[src/rtl/sync_fifo_flex.sv]
// Single-clock FIFO with selectable read mode, programmable thresholds,
// fill level and sticky overflow/underflow flags.
module sync_fifo_flex #(
    parameter int DATA_WIDTH    = 8,
    parameter int ADDR_WIDTH    = 4,
    parameter int FWFT          = 0,
    parameter int AFULL_THRESH  = 2**ADDR_WIDTH - 2,
    parameter int AEMPTY_THRESH = 2
) (
    input  logic                  clk,
    input  logic                  reset,
    input  logic                  push,
    input  logic [DATA_WIDTH-1:0] data_in,
    input  logic                  pop,
    output logic [DATA_WIDTH-1:0] data_out,
    output logic                  empty,
    output logic                  full,
    output logic                  almost_empty,
    output logic                  almost_full,
    output logic [ADDR_WIDTH:0]   level,
    output logic                  overflow,
    output logic                  underflow,
    input  logic                  clr_err
);

    localparam int DEPTH = 2**ADDR_WIDTH;
    localparam logic [ADDR_WIDTH:0]   DEPTH_L = (ADDR_WIDTH+1)'(DEPTH);
    localparam logic [ADDR_WIDTH:0]   AF_L    = (ADDR_WIDTH+1)'(AFULL_THRESH);
    localparam logic [ADDR_WIDTH:0]   AE_L    = (ADDR_WIDTH+1)'(AEMPTY_THRESH);
    localparam logic [ADDR_WIDTH-1:0] PTR_ONE = ADDR_WIDTH'(1);
    localparam logic [ADDR_WIDTH:0]   LVL_ONE = (ADDR_WIDTH+1)'(1);

    if (AFULL_THRESH <= 0 || AFULL_THRESH > DEPTH ||
        AEMPTY_THRESH < 0 || AEMPTY_THRESH >= DEPTH) begin : g_bad_param
        $error("sync_fifo_flex: illegal AFULL_THRESH/AEMPTY_THRESH");
    end

    logic [DATA_WIDTH-1:0] mem [DEPTH];

    logic [ADDR_WIDTH-1:0] wr_ptr_q, wr_ptr_d;
    logic [ADDR_WIDTH-1:0] rd_ptr_q, rd_ptr_d;
    logic [ADDR_WIDTH:0]   level_q, level_d;
    logic                  ovf_q, ovf_d;
    logic                  udf_q, udf_d;
    logic                  push_ok, pop_ok;

    assign empty        = (level_q == '0);
    assign full         = (level_q == DEPTH_L);
    assign almost_empty = (level_q <= AE_L);
    assign almost_full  = (level_q >= AF_L);
    assign level        = level_q;
    assign overflow     = ovf_q;
    assign underflow    = udf_q;

    // A full FIFO still takes a write when the same cycle frees a slot.
    assign push_ok = push && (!full || pop);
    assign pop_ok  = pop && !empty;

    always_comb begin
        wr_ptr_d = wr_ptr_q;
        rd_ptr_d = rd_ptr_q;
        level_d  = level_q;
        ovf_d    = ovf_q;
        udf_d    = udf_q;
        if (push_ok) wr_ptr_d = wr_ptr_q + PTR_ONE;
        if (pop_ok)  rd_ptr_d = rd_ptr_q + PTR_ONE;
        unique case ({push_ok, pop_ok})
            2'b10:   level_d = level_q + LVL_ONE;
            2'b01:   level_d = level_q - LVL_ONE;
            default: level_d = level_q;
        endcase
        if (clr_err) begin
            ovf_d = 1'b0;
            udf_d = 1'b0;
        end
        if (push && !push_ok) ovf_d = 1'b1;
        if (pop && !pop_ok)   udf_d = 1'b1;
    end

    always_ff @(posedge clk or posedge reset) begin
        if (reset) begin
            wr_ptr_q <= '0;
            rd_ptr_q <= '0;
            level_q  <= '0;
            ovf_q    <= 1'b0;
            udf_q    <= 1'b0;
        end else begin
            wr_ptr_q <= wr_ptr_d;
            rd_ptr_q <= rd_ptr_d;
            level_q  <= level_d;
            ovf_q    <= ovf_d;
            udf_q    <= udf_d;
        end
    end

    always_ff @(posedge clk) begin
        if (push_ok && !reset) mem[wr_ptr_q] <= data_in;
    end

    if (FWFT != 0) begin : g_fwft
        assign data_out = empty ? '0 : mem[rd_ptr_q];
    end else begin : g_reg
        logic [DATA_WIDTH-1:0] dout_q, dout_d;

        always_comb begin
            dout_d = dout_q;
            if (pop_ok) dout_d = mem[rd_ptr_q];
        end

        always_ff @(posedge clk or posedge reset) begin
            if (reset) dout_q <= '0;
            else       dout_q <= dout_d;
        end

        assign data_out = dout_q;
    end

endmodule

[config.mk]
export PLATFORM = asap7
export DESIGN_NAME = sync_fifo_flex
export DESIGN_NICKNAME = d
export VERILOG_FILES = /design/src/rtl/sync_fifo_flex.sv
export SDC_FILE = /design/constraint.sdc
export NUM_CORES = 1
export LEC_CHECK = 0
export BUFFER_PORTS_ARGS = -buffer_cell BUFx2_ASAP7_75t_R
export CAP_MARGIN = 5
export CORE_MARGIN = 2
export CORE_UTILIZATION = 60
export CORNER = BC
export CTS_CLUSTER_DIAMETER = 30
export DETAILED_ROUTE_END_ITERATION = 16
export PLACE_DENSITY_LB_ADDON = 0.08
export SLEW_MARGIN = 0
export SYNTH_ARGS = -nofsm -noshare
export SYNTH_HDL_FRONTEND = slang
export SYNTH_SLANG_ARGS = --single-unit
[constraint.sdc]
# times in ps, capacitances in fF
create_clock -name clk -period 290 [get_ports clk]
set_clock_uncertainty 20 [all_clocks]
set_input_delay 58 -clock clk [delete_from_list [all_inputs] [get_ports clk]]
set_output_delay 58 -clock clk [all_outputs]
set_load 2 [all_outputs]
[asap7_excerpts/config.mk]
# Excerpt of asap7/config.mk
# A value set with ?= is a default, which the design's own settings replace.
export DONT_USE_CELLS          = *x1p*_ASAP7* *xp*_ASAP7*
export DONT_USE_CELLS          += SDF* ICG*
export MIN_ROUTING_LAYER       ?= M2
export MIN_CLK_ROUTING_LAYER   ?= M4
export MAX_ROUTING_LAYER       ?= M7
[asap7_excerpts/tech.lef]
# Excerpt of asap7/lef/asap7_tech_1x_201209.lef
LAYER M2
  TYPE ROUTING ;
  DIRECTION HORIZONTAL ;
  WIDTH 0.018 ;
  PITCH 0.045 0.036 ;
END M2
LAYER M3
  TYPE ROUTING ;
  DIRECTION VERTICAL ;
  PITCH 0.036 ;
  WIDTH 0.018 ;
END M3
LAYER M4
  TYPE ROUTING ;
  DIRECTION HORIZONTAL ;
  PITCH 0.048 ;
  WIDTH 0.024 ;
END M4
LAYER M5
  TYPE ROUTING ;
  DIRECTION VERTICAL ;
  PITCH 0.048 ;
  WIDTH 0.024 ;
END M5
LAYER M6
  TYPE ROUTING ;
  DIRECTION HORIZONTAL ;
  PITCH 0.064 ;
  WIDTH 0.032 ;
END M6
LAYER M7
  TYPE ROUTING ;
  DIRECTION VERTICAL ;
  PITCH 0.064 ;
  WIDTH 0.032 ;
  TYPE ROUTING ;
  DIRECTION VERTICAL ;
END M7
# Excerpt of asap7/lef/asap7sc7p5t_28_R_1x_220121a.lef
SITE asap7sc7p5t
  CLASS CORE ;
  SIZE 0.054 BY 0.270 ;
END asap7sc7p5t
[asap7_excerpts/setRC.tcl]
# Excerpt of asap7/setRC.tcl
# kohm/um and fF/um, for estimates until the routed wires are extracted.
set_layer_rc -layer M2 -resistance 4.62311E-02 -capacitance 1.84542E-01
set_layer_rc -layer M3 -resistance 3.63251E-02 -capacitance 1.53955E-01
set_layer_rc -layer M4 -resistance 2.03083E-02 -capacitance 1.89434E-01
set_layer_rc -layer M5 -resistance 1.93005E-02 -capacitance 1.71593E-01
set_layer_rc -layer M6 -resistance 1.18619E-02 -capacitance 1.76146E-01
set_layer_rc -layer M7 -resistance 1.25311E-02 -capacitance 1.47030E-01
set_wire_rc -signal -resistance 3.23151E-02 -capacitance 1.73323E-01
set_wire_rc -clock -resistance 5.13971E-02 -capacitance 1.44549E-01
[asap7_excerpts/cells.lib]
/* Excerpt of the cell library that the flow read, with its values unchanged. It holds, for a
   selection of cell families, the type with the most total area after synthesis of the first run.
   Some cells of the worst setup path after synthesis of the first run are included. Delay tables
   are given for some arcs of that path, cut to the rows and columns near its slews and loads. Of an
   arc's conditions, only those that set its delay on the path are kept. Units and nominal
   conditions, the same in each file, are given once. Everything else is left out. */
/* asap7/lib/NLDM/asap7sc7p5t_AO_RVT_FF_nldm_211120.lib.gz */
library (asap7sc7p5t_AO_RVT_FF_nldm_211120) {
  delay_model : table_lookup;
  capacitive_load_unit (1,ff);
  leakage_power_unit : "1pW";
  time_unit : "1ps";
  voltage_unit : "1V";
  nom_temperature : 0;
  nom_voltage : 0.77;
  operating_conditions (PVT_0P77V_0C) {
    process : 1;
    temperature : 0;
    voltage : 0.77;
  }
  lu_table_template (delay_template_7x7_x1) {
    variable_1 : input_net_transition;
    variable_2 : total_output_net_capacitance;
  }
  cell (AO21x1_ASAP7_75t_R) {
    area : 0.08748;
    leakage_power () {
      value : 82.0151;
    }
    pin (Y) {
      direction : output;
      function : "(A1 * A2) + (B)";
      timing () {
        related_pin : "B";
        timing_sense : positive_unate;
        timing_type : combinational;
        when : "(!A1 * A2)";
        cell_fall (delay_template_7x7_x1) {
          index_1 ("5, 10");
          index_2 ("0.72, 1.44");
          values ( \
            "14.9859, 17.1689", \
            "16.1007, 18.2854" \
          );
        }
      }
    }
    pin (A1) {
      direction : input;
      capacitance : 0.620008;
    }
    pin (A2) {
      direction : input;
      capacitance : 0.634173;
    }
    pin (B) {
      direction : input;
      capacitance : 0.634463;
    }
  }
}
/* asap7/lib/NLDM/asap7sc7p5t_OA_RVT_FF_nldm_211120.lib.gz */
library (asap7sc7p5t_OA_RVT_FF_nldm_211120) {
  lu_table_template (delay_template_7x7_x1) {
    variable_1 : input_net_transition;
    variable_2 : total_output_net_capacitance;
  }
  cell (OA21x2_ASAP7_75t_R) {
    area : 0.10206;
    pin (Y) {
      direction : output;
      function : "(A1 * B) + (A2 * B)";
      timing () {
        related_pin : "B";
        timing_sense : positive_unate;
        timing_type : combinational;
        when : "(A1 * A2)";
        cell_fall (delay_template_7x7_x1) {
          index_1 ("5, 10, 20");
          index_2 ("1.44, 2.88");
          values ( \
            "12.4677, 14.5516", \
            "14.1352, 16.1933", \
            "17.1927, 19.2881" \
          );
        }
      }
    }
    pin (A1) {
      direction : input;
      capacitance : 0.618357;
    }
    pin (A2) {
      direction : input;
      capacitance : 0.64849;
    }
    pin (B) {
      direction : input;
      capacitance : 0.636321;
    }
  }
}
/* asap7/lib/NLDM/asap7sc7p5t_SIMPLE_RVT_FF_nldm_211120.lib.gz */
library (asap7sc7p5t_SIMPLE_RVT_FF_nldm_250407) {
  lu_table_template (delay_template_7x7) {
    variable_1 : input_net_transition;
    variable_2 : total_output_net_capacitance;
  }
  cell (FAx1_ASAP7_75t_R) {
    area : 0.20412;
    pin (CON) {
      direction : output;
      function : "(!A * !B) + (!A * !CI) + (!B * !CI)";
      timing () {
        related_pin : "CI";
        timing_sense : negative_unate;
        timing_type : combinational;
        when : "(!A * B)";
        cell_rise (delay_template_7x7) {
          index_1 ("10, 20, 40, 80");
          index_2 ("0.72, 1.44");
          values ( \
            "14.9002, 18.8075", \
            "17.9819, 21.8717", \
            "23.0376, 27.7676", \
            "29.8491, 36.0523" \
          );
        }
      }
    }
    pin (SN) {
      direction : output;
      function : "(A * B * !CI) + (A * !B * CI) + (!A * B * CI) + (!A * !B * !CI)";
    }
    pin (A) {
      direction : input;
      capacitance : 2.04328;
    }
    pin (B) {
      direction : input;
      capacitance : 2.24198;
    }
    pin (CI) {
      direction : input;
      capacitance : 1.65129;
    }
  }
  cell (NOR2x1_ASAP7_75t_R) {
    area : 0.08748;
    cell_leakage_power : 45.8729;
    leakage_power () {
      value : 45.8729;
    }
    pin (Y) {
      direction : output;
      function : "(!A * !B)";
    }
    pin (A) {
      direction : input;
      capacitance : 1.08944;
    }
    pin (B) {
      direction : input;
      capacitance : 1.10419;
    }
  }
  cell (NOR3x1_ASAP7_75t_R) {
    area : 0.16038;
    pin (Y) {
      direction : output;
      function : "(!A * !B * !C)";
      timing () {
        related_pin : "C";
        timing_sense : negative_unate;
        timing_type : combinational;
        cell_fall (delay_template_7x7) {
          index_1 ("20, 40, 80");
          index_2 ("5.76, 11.52");
          values ( \
            "26.5266, 40.0999", \
            "32.9213, 46.5685", \
            "43.1563, 59.2209" \
          );
        }
      }
    }
    pin (A) {
      direction : input;
      capacitance : 1.43523;
    }
    pin (B) {
      direction : input;
      capacitance : 1.39649;
    }
    pin (C) {
      direction : input;
      capacitance : 1.3572;
    }
  }
}
/* asap7/lib/NLDM/asap7sc7p5t_SEQ_RVT_FF_nldm_220123.lib */
library (asap7sc7p5t_SEQ_RVT_FF_nldm_220123) {
  lu_table_template (delay_template_7x7) {
    variable_1 : input_net_transition;
    variable_2 : total_output_net_capacitance;
  }
  cell (DFFASRHQNx1_ASAP7_75t_R) {
    area : 0.37908;
    pin (QN) {
      direction : output;
      function : "IQN";
      timing () {
        related_pin : "CLK";
        timing_sense : non_unate;
        timing_type : rising_edge;
        cell_rise (delay_template_7x7) {
          index_1 ("5, 10");
          index_2 ("0.72, 1.44");
          values ( \
            "36.9439, 40.4758", \
            "38.459, 42.001" \
          );
        }
      }
    }
    pin (CLK) {
      direction : input;
      capacitance : 0.503152;
    }
    pin (D) {
      direction : input;
      capacitance : 0.623429;
    }
    pin (RESETN) {
      direction : input;
      capacitance : 0.802909;
    }
    pin (SETN) {
      direction : input;
      capacitance : 1.16446;
    }
    ff (IQN,IQNN) {
      clear : "!SETN";
      clocked_on : "CLK";
      next_state : "!D";
      preset : "!RESETN";
    }
  }
  cell (DFFHQNx1_ASAP7_75t_R) {
    area : 0.2916;
    leakage_power () {
      value : 150.698;
    }
    pin (QN) {
      direction : output;
      function : "IQN";
    }
    pin (CLK) {
      direction : input;
      capacitance : 0.52201;
    }
    pin (D) {
      direction : input;
      capacitance : 0.62135;
    }
    ff (IQN,IQNN) {
      clocked_on : "CLK";
      next_state : "!D";
    }
  }
}
Use of the excerpt's cells after synthesis of the first run --
Cells by type:
- DFFHQNx1 | number 128, area 37.325 µm²
- AO21x1 | number 144, area 12.597 µm²
- NOR2x1 | number 117, area 10.235 µm²
- DFFASRHQNx1 | number 23, area 8.719 µm²
- OA21x2 | number 18, area 1.837 µm²
- FAx1 | number 2, area 0.408 µm²
- NOR3x1 | number 2, area 0.321 µm²
- types not in the excerpt (30) | number 308, area 30.545 µm²
- all cells | number 742, area 101.987 µm²

Slew, load and delay along the worst setup path after synthesis of the first run --
OpenSTA, ideal clock, no wires.
Start of the path: kind register to register, clock arrival at the launching flip-flop 0.0 ps
Arcs:
- DFFASRHQNx1 | pins CLK -> QN, edges rise -> rise, slew at the input 0.0 ps, load capacitance 0.58 fF, arc delay 34.7 ps, output arrival 34.7 ps
- BUFx2 | pins A -> Y, edges rise -> rise, slew at the input 12.5 ps, load capacitance 7.39 fF, arc delay 23.6 ps, output arrival 58.4 ps
- AND5x2 | pins A -> Y, edges rise -> rise, slew at the input 24.8 ps, load capacitance 4.98 fF, arc delay 32.4 ps, output arrival 90.8 ps
- NOR3x1 | pins C -> Y, edges rise -> fall, slew at the input 22.8 ps, load capacitance 5.79 fF, arc delay 27.5 ps, output arrival 118.3 ps
- FAx1 | pins CI -> CON, edges fall -> rise, slew at the input 38.5 ps, load capacitance 1.30 fF, arc delay 26.4 ps, output arrival 144.7 ps
- INVx1 | pins A -> Y, edges rise -> fall, slew at the input 36.9 ps, load capacitance 2.25 fF, arc delay 15.6 ps, output arrival 160.3 ps
- FAx1 | pins CI -> CON, edges fall -> rise, slew at the input 19.3 ps, load capacitance 1.30 fF, arc delay 20.9 ps, output arrival 181.3 ps
- INVx1 | pins A -> Y, edges rise -> fall, slew at the input 35.7 ps, load capacitance 0.63 fF, arc delay 8.5 ps, output arrival 189.8 ps
- OA21x2 | pins B -> Y, edges fall -> fall, slew at the input 10.7 ps, load capacitance 0.63 fF, arc delay 13.2 ps, output arrival 203.0 ps
- AO21x1 | pins B -> Y, edges fall -> fall, slew at the input 6.2 ps, load capacitance 0.92 fF, arc delay 15.9 ps, output arrival 218.8 ps
- XNOR2x2 | pins B -> Y, edges fall -> rise, slew at the input 8.9 ps, load capacitance 0.62 fF, arc delay 20.1 ps, output arrival 239.0 ps
End of the path: arrival 239.0 ps, data required time 255.3 ps, path slack 16.4 ps

==> reports/metrics.yaml, run 1 <==
synth:
  synth-simple-area-share_pct: 22.2
  syn_inst: 742
  yosysTopAreaCell: "DFFHQNx1"
  ys_warn_count: 1
  synth_comb_area_leader: "compound AO/OA/AOI/OAI gates"
  post_synth.cell_area_avg_um2: 0.137
  synth_top_area_share_pct: 36.6
  ys_ff_latch: 151
  synth_compound_area_share_pct: 25.0
  ys_types: 37
  synthesis.area_um2: 102
  synth_fa_ha_area_share_pct: 0.400
  synthXorXnorAreaFrac_pct: 1.27
  synth-seq-area-share_pct: 45.1
  yosys-top-cells-area: "DFFHQNx1, AO21x1, NOR2x1, DFFASRHQNx1, AND2x2"
route:
  drt_iter0_drc: 186
  route.detailed.drc: 0
  ant_nets: 0
  m2_length_um: 773
  wl_m4_um: 156
  dr_wl_m3_um: 978
  vias: 6578
  wl_um: 1930
  via_per_inst: 7.41
  drt_first_pass_iters: 4
  post_drt_wl_per_cell_um: 2.18
final_layout:
  nNetsFinal: 796
  utilization_pct: 68.0
  syn2layout_area_growth_pct: 9.68
  regArea_um2: 46.0
  diodes: 0
  fillers: 829
  finalNonFillerCells: 888
  multi_input_area_um2: 49.8
  drive_above_1_share_pct: 30.1
power:
  power_leakage_nw: 64.6
  total_power_mw: 4.44
  pwr-share-seq_pct: 40.8
  p_switching_mw: 1.45
  pwr-share-clk_pct: 18.7
  ir_drop_v: 0.00951
  switching_share_pct: 32.7
  p_int_mw: 2.99
  p_comb_share_pct: 40.5
  p_per_area_nw_per_um2: 39700
run_status:
  status: "completed"
sta:
  maxSlewHeadroom_pct: 65.5
  period_share_pct: 95.9
  period_minus_slack_ps: 278
  fin_setup_tns_ps: 0
  finalSetupViolCount: 0
  slew_violations: 0
  rsz0062_at_grt: "false"
  hold_violations: 0
  max_freq_mhz: 3590
  worst_pin_slew_ps: 110
floorplanning:
  coreArea_um2: 164
  initial_core_util_pct: 62.0
  die_area_um2: 290
  dieHeight_um: 17.0
  io_pins: 32
  rows: 47
  die_x_um: 17.0
cts:
  cts.sink_count: 151
  max-clock-path-buffers: 2
  cts_setup_buffers: 0
  clk_latency_ps: 64
  numCtsBuffers: 17
  ctsHtreeMaxLevel: 4
  clk_transition_reported_paths_ps: 14
  clk_root_buffer_cell: "BUFx4"
  tritoncts: "done"
global_route:
  grt_use_total_pct: 8.28
  first_global_vias: 6062
  grt_overflow_total: 0
  grt_max_degree: 67
  grt_first_pass_wirelength_um: 3070
placed_design:
  gp_congestion: 0.570
  dp.final_hpwl_um: 1280
  placed_cells: 850
  port_buffers: 31
worst_setup_path:
  endpoint_kind: "output port"
  crit_type: "reg2out"
  cpPeakStageDelay_ps: 56
  cp.required_ps: 212
  critPathLaunchType: "register"
  worstPathArrival_ps: 200
  cp_max_fo: 9
  worst_path_max_delay_cell: "DFFASRHQNx1"
  path_cells: "AND4x2 -> AND2x2 -> BUFx2"
hold_path:
  hold_path_class: "in2reg"
flow_run:
  maxCapViolCount: 0
==> path summary, 6_finish.rpt <==
path	startpoint	endpoint	slack [ps]	cells past startpoint
max in group asynchronous	reset	data_out[5]	183	5
setup / recovery	level[0]	full	12	3
setup reg to reg	level[2]	level[3]	26	9
hold / removal	clr_err	underflow	3	4
min in group asynchronous	reset	underflow	11	4
hold reg to reg	mem[5][5]	mem[5][5]	15	1
==> layer usage <==
metal	up-vias	GRT usage, %	share of wire, %
M1	2567	-	-
M2	3686	19.1	40
M3	295	17.1	51
M4	30	2.38	8.1
M5	0	1.48	1.3
M6	0	0	0
M7	-	0	0
==> cells in the final DEF, fill, tap and decap left out, types with 3 or more instances in the layout <==
cell type,instances
AO21x1,144
AND3x1,7
NAND2x1,22
BUFx3,10
OR2x2,8
AO221x1,16
TIEHIx1,23
AO22x1,11
INVx1,31
CKINVDCx6p67,4
BUFx10,16
AND4x1,5
DFFASRHQNx1,23
OA21x2,18
OAI21x1,10
BUFx2,37
OA211x2,7
DFFHQNx1,128
NOR2x1,117
AOI211x1,3
AO21x2,32
INVx6,3
INVx5,3
AND2x4,7
XNOR2x2,7
AND2x2,68
OA33x2,7
==> kinds of logic after synthesis <==
logic type / after synthesis
simple gates: 246
other cells: 1
flops: 151
compound gates: 252
xor+xnor: 8
fa+ha+maj: 2
buf+inv: 82
==> synth_stat cells (all sizes together) <==
library cell,instances
NAND2,22
OA21,18
OA211,7
DFFHQN,128
INV,31
TIEHI,1
OR3,3
NOR3,2
AND3,7
OAI22,1
AND5,1
NOR2,117
AND2,75
NAND3,2
XNOR2,8
OA33,7
DFFASRHQN,23
FA,2
AO32,1
AO21,176
OAI21,10
BUF,51
OR2,8
AO221,16
AO22,11
AOI21,2
OR4,2
AND4,7
AOI211,3
==> power by group through the flow <==
| stage | registers (mW) | logic, mW | clock network (mW) |
|---|---|---|---|
| after CTS | 1.81 | 1.80 | 0.836 |
| final | 1.81 | 1.80 | 0.833 |
| after global placement | 1.83 | 1.77 | 0 |
| after floorplan | 1.81 | 1.62 | 0 |
| after global routing | 1.84 | 1.88 | 0.860 |
| after detailed placement | 1.84 | 1.79 | 0 |
==> per-stage QoR <==
stage	hold WS, ps	setup slack, ps	cell area [um^2]
4_1_cts	1.38	3.12	112
3_3_place_gp	14.7	30.5	104
6_report	2.72	11.8	112
5_1_grt	0.234	4.08	112
3_5_place_dp	15.2	27.5	104
2_1_floorplan	14.0	16.4	103
==> critical path, delay by kind of cell, from the launching register on <==
| family | cells | cell delay [ps] |
|---|---|---|
| simple gates | 2 | 65 |
| buf+inv | 1 | 15 |
| flops | 1 | 56 |
==> final cells by class <==
class	instances	share of cell area [%]
tap	94	2.45
multi-input combinational	508	44.6
sequential	151	41.2
clock buffer	19	3.79
timing repair buffer	49	3.45
inverter	31	1.21
clock inverter	13	2.48
tie	23	0.899
==> what timing repair did <==
action                                 in CTS  in global routing
endpoints found under the hold margin       7                  0
hold buffers                                6                  0
setup endpoints to repair                   0                  1
resized for setup                           0                  1
==> state kept, by name, summed over array words and instances (netlist names) <==
name       flops
mem          128
rd_ptr_q       4
wr_ptr_q       4
level          5
overflow       1
data_out       8
underflow      1
(Power assumes the default switching activity.)
==> inputs of run 2 (changes only) <==
--- a/config.mk
+++ b/config.mk
@@ -7,9 +7,11 @@
 export LEC_CHECK = 0
 export BUFFER_PORTS_ARGS = -buffer_cell BUFx2_ASAP7_75t_R
 export CAP_MARGIN = 5
+export CORE_ASPECT_RATIO = 1.4
 export CORE_MARGIN = 2
 export CORE_UTILIZATION = 60
 export CORNER = BC
+export CTS_BUF_LIST = BUFx4_ASAP7_75t_R BUFx8_ASAP7_75t_R
 export CTS_CLUSTER_DIAMETER = 30
 export DETAILED_ROUTE_END_ITERATION = 16
 export PLACE_DENSITY_LB_ADDON = 0.08
==> reports/metrics.yaml, run 2 (synthesized netlist as in run 1, its figures left out) <==
route:
  post_drt_wl_per_cell_um: 2.14  # -2.0%
  wl_um: 1940  # +0.47%
  drt_first_pass_iters: 4  # unchanged
  route.detailed.drc: 0  # unchanged
  vias: 6597  # +0.29%
  via_per_inst: 7.25  # -2.1%
  ant_nets: 0  # unchanged
  drt_iter0_drc: 133  # -28%
floorplanning:
  die_x_um: 15.0  # -12%
  rows: 56  # +19%
  initial_core_util_pct: 61.5  # -0.48 points
  die_area_um2: 292  # +0.51%
  io_pins: 32  # unchanged
  dieHeight_um: 19.4  # +14%
  coreArea_um2: 166  # +0.78%
sta:
  hold_violations: 0  # unchanged
  fin_setup_tns_ps: 0  # unchanged
  max_freq_mhz: 3560  # -1.0%
  period_share_pct: 96.9  # +1.0 points
  rsz0062_at_grt: "false"
  period_minus_slack_ps: 281  # +2.91 ps
  worst_pin_slew_ps: 86.8  # -23.7 ps
  maxSlewHeadroom_pct: 72.9  # +7.4 points
  slew_violations: 0  # unchanged
  finalSetupViolCount: 0  # unchanged
cts:
  post_cts_resized: 0  # unchanged
  clk_root_buffer_cell: "BUFx4"
  tritoncts: "done"
  max-clock-path-buffers: 2  # unchanged
  ctsHtreeMaxLevel: 4  # unchanged
  clk_transition_reported_paths_ps: 14  # about the same
  numCtsBuffers: 17  # unchanged
  clk_latency_ps: 58  # -6 ps
  cts.sink_count: 151  # unchanged
worst_setup_path:
  critPathLaunchType: "register"
  crit_type: "reg2out"
  endpoint_kind: "output port"
  cp_max_fo: 9  # unchanged
  cp.required_ps: 212  # about the same
  worstPathArrival_ps: 203  # +3 ps
final_layout:
  fillers: 906  # +9.3%
  layout_common_cells: "AO21x1, DFFHQNx1, NOR2x1"
  final_common_cell: "AO21x1"
  regMostFlops: "mem"
  drive_above_1_share_pct: 30.3  # +0.23 points
  nNetsFinal: 800  # +0.50%
  regArea_um2: 46.0  # unchanged
  syn2layout_area_growth_pct: 7.75
  utilization_pct: 66.3  # -1.7 points
  largest_reg_flops: 128  # unchanged
  multi_input_area_um2: 49.8  # about the same
  diodes: 0  # unchanged
global_route:
  grt_overflow_total: 0  # unchanged
  grt_use_total_pct: 7.99  # -0.29 points
  grt_max_degree: 48  # -28%
  first_global_vias: 6194  # +2.2%
  grt_first_pass_wirelength_um: 3070  # +0.13%
placed_design:
  gp_congestion: 0.560  # -1.7%
  dp.final_hpwl_um: 1320  # +3.2%
  port_buffers: 31  # unchanged
power:
  p_per_area_nw_per_um2: 38600  # -3.0%
  power_leakage_nw: 62.9  # -2.6%
  ir_drop_v: 0.0151  # +59%
hold_path:
  hold_path_class: "in2reg"
flow_run:
  maxCapViolCount: 0  # unchanged
run_status:
  status: "completed"
run 2: cell count changes in the layout (fill, tap and decap cells not counted), moves of 4 or more:
cell and change:
BUFx8 +17, BUFx10 -16, BUFx3 +5, BUFx4 +5
INVx3 +5, CKINVDCx6p67 -4
run 2: critical path, stage by stage, from the launching register on:
cell,delay [ps]
DFFASRHQNx1,55
AND4x1,50
AND2x2,23
BUFx2,15
run 2: metrics by stage:
step / instances / total power, mW / worst slack (ps) / instance area, um^2 / hold WS, ps
2_1_floorplan: 764 / 3.43 / 16.4 / 103 / 14.0
3_3_place_gp: 872 / 3.60 / 30.5 / 105 / 14.7
3_5_place_dp: 872 / 3.63 / 23.7 / 105 / 15.3
4_1_cts: 910 / 4.24 / 8.79 / 110 / 5.85
5_1_grt: 910 / 4.36 / 0.549 / 110 / 5.27
6_report: 910 / 4.24 / 8.90 / 110 / 7.36
run 2: layer usage:
metal | GRT usage (%) | wire (um)
M2 | 17.1 | 711
M3 | 17.6 | 1030
M4 | 1.99 | 163
M5 | 1.85 | 36
M6 | 0 | 0
M7 | 0.114 | 2
run 2: cell type report:
| type | count | share of cell area (%) |
|---|---|---|
| inverters | 31 | 1.23 |
| repair buffers | 53 | 3.78 |
| flip-flops and latches | 151 | 41.9 |
| well taps | 112 | 2.97 |
| tie cells | 23 | 0.915 |
| clock inverters | 9 | 0.597 |
| clock buffers | 23 | 3.26 |
| multi-input cells | 508 | 45.3 |
run 2: path summary, 6_finish.rpt:
path | slack, ps | depth (start not counted) | endpoint | startpoint
min in group asynchronous | 9 | 4 | wr_ptr_q[2] | reset
min | 7 | 4 | underflow | clr_err
max reg2reg | 21 | 9 | level[3] | level[0]
max | 9 | 3 | full | level[0]
min reg2reg | 15 | 1 | mem[5][5] | mem[5][5]
max in group asynchronous | 184 | 5 | data_out[6] | reset
run 2: timing repair:
item | CTS | global route
hold buffers | 6 | 0
endpoints found under the hold margin | 5 | 0
setup buffers | 0 | 0
run 2: report_power, final:
| group | switching (mW) | total [mW] | internal, mW |
|---|---|---|---|
| clock network | 0.292 | 0.621 | 0.329 |
| registers | 0.300 | 1.81 | 1.51 |
| logic | 0.778 | 1.80 | 1.02 |
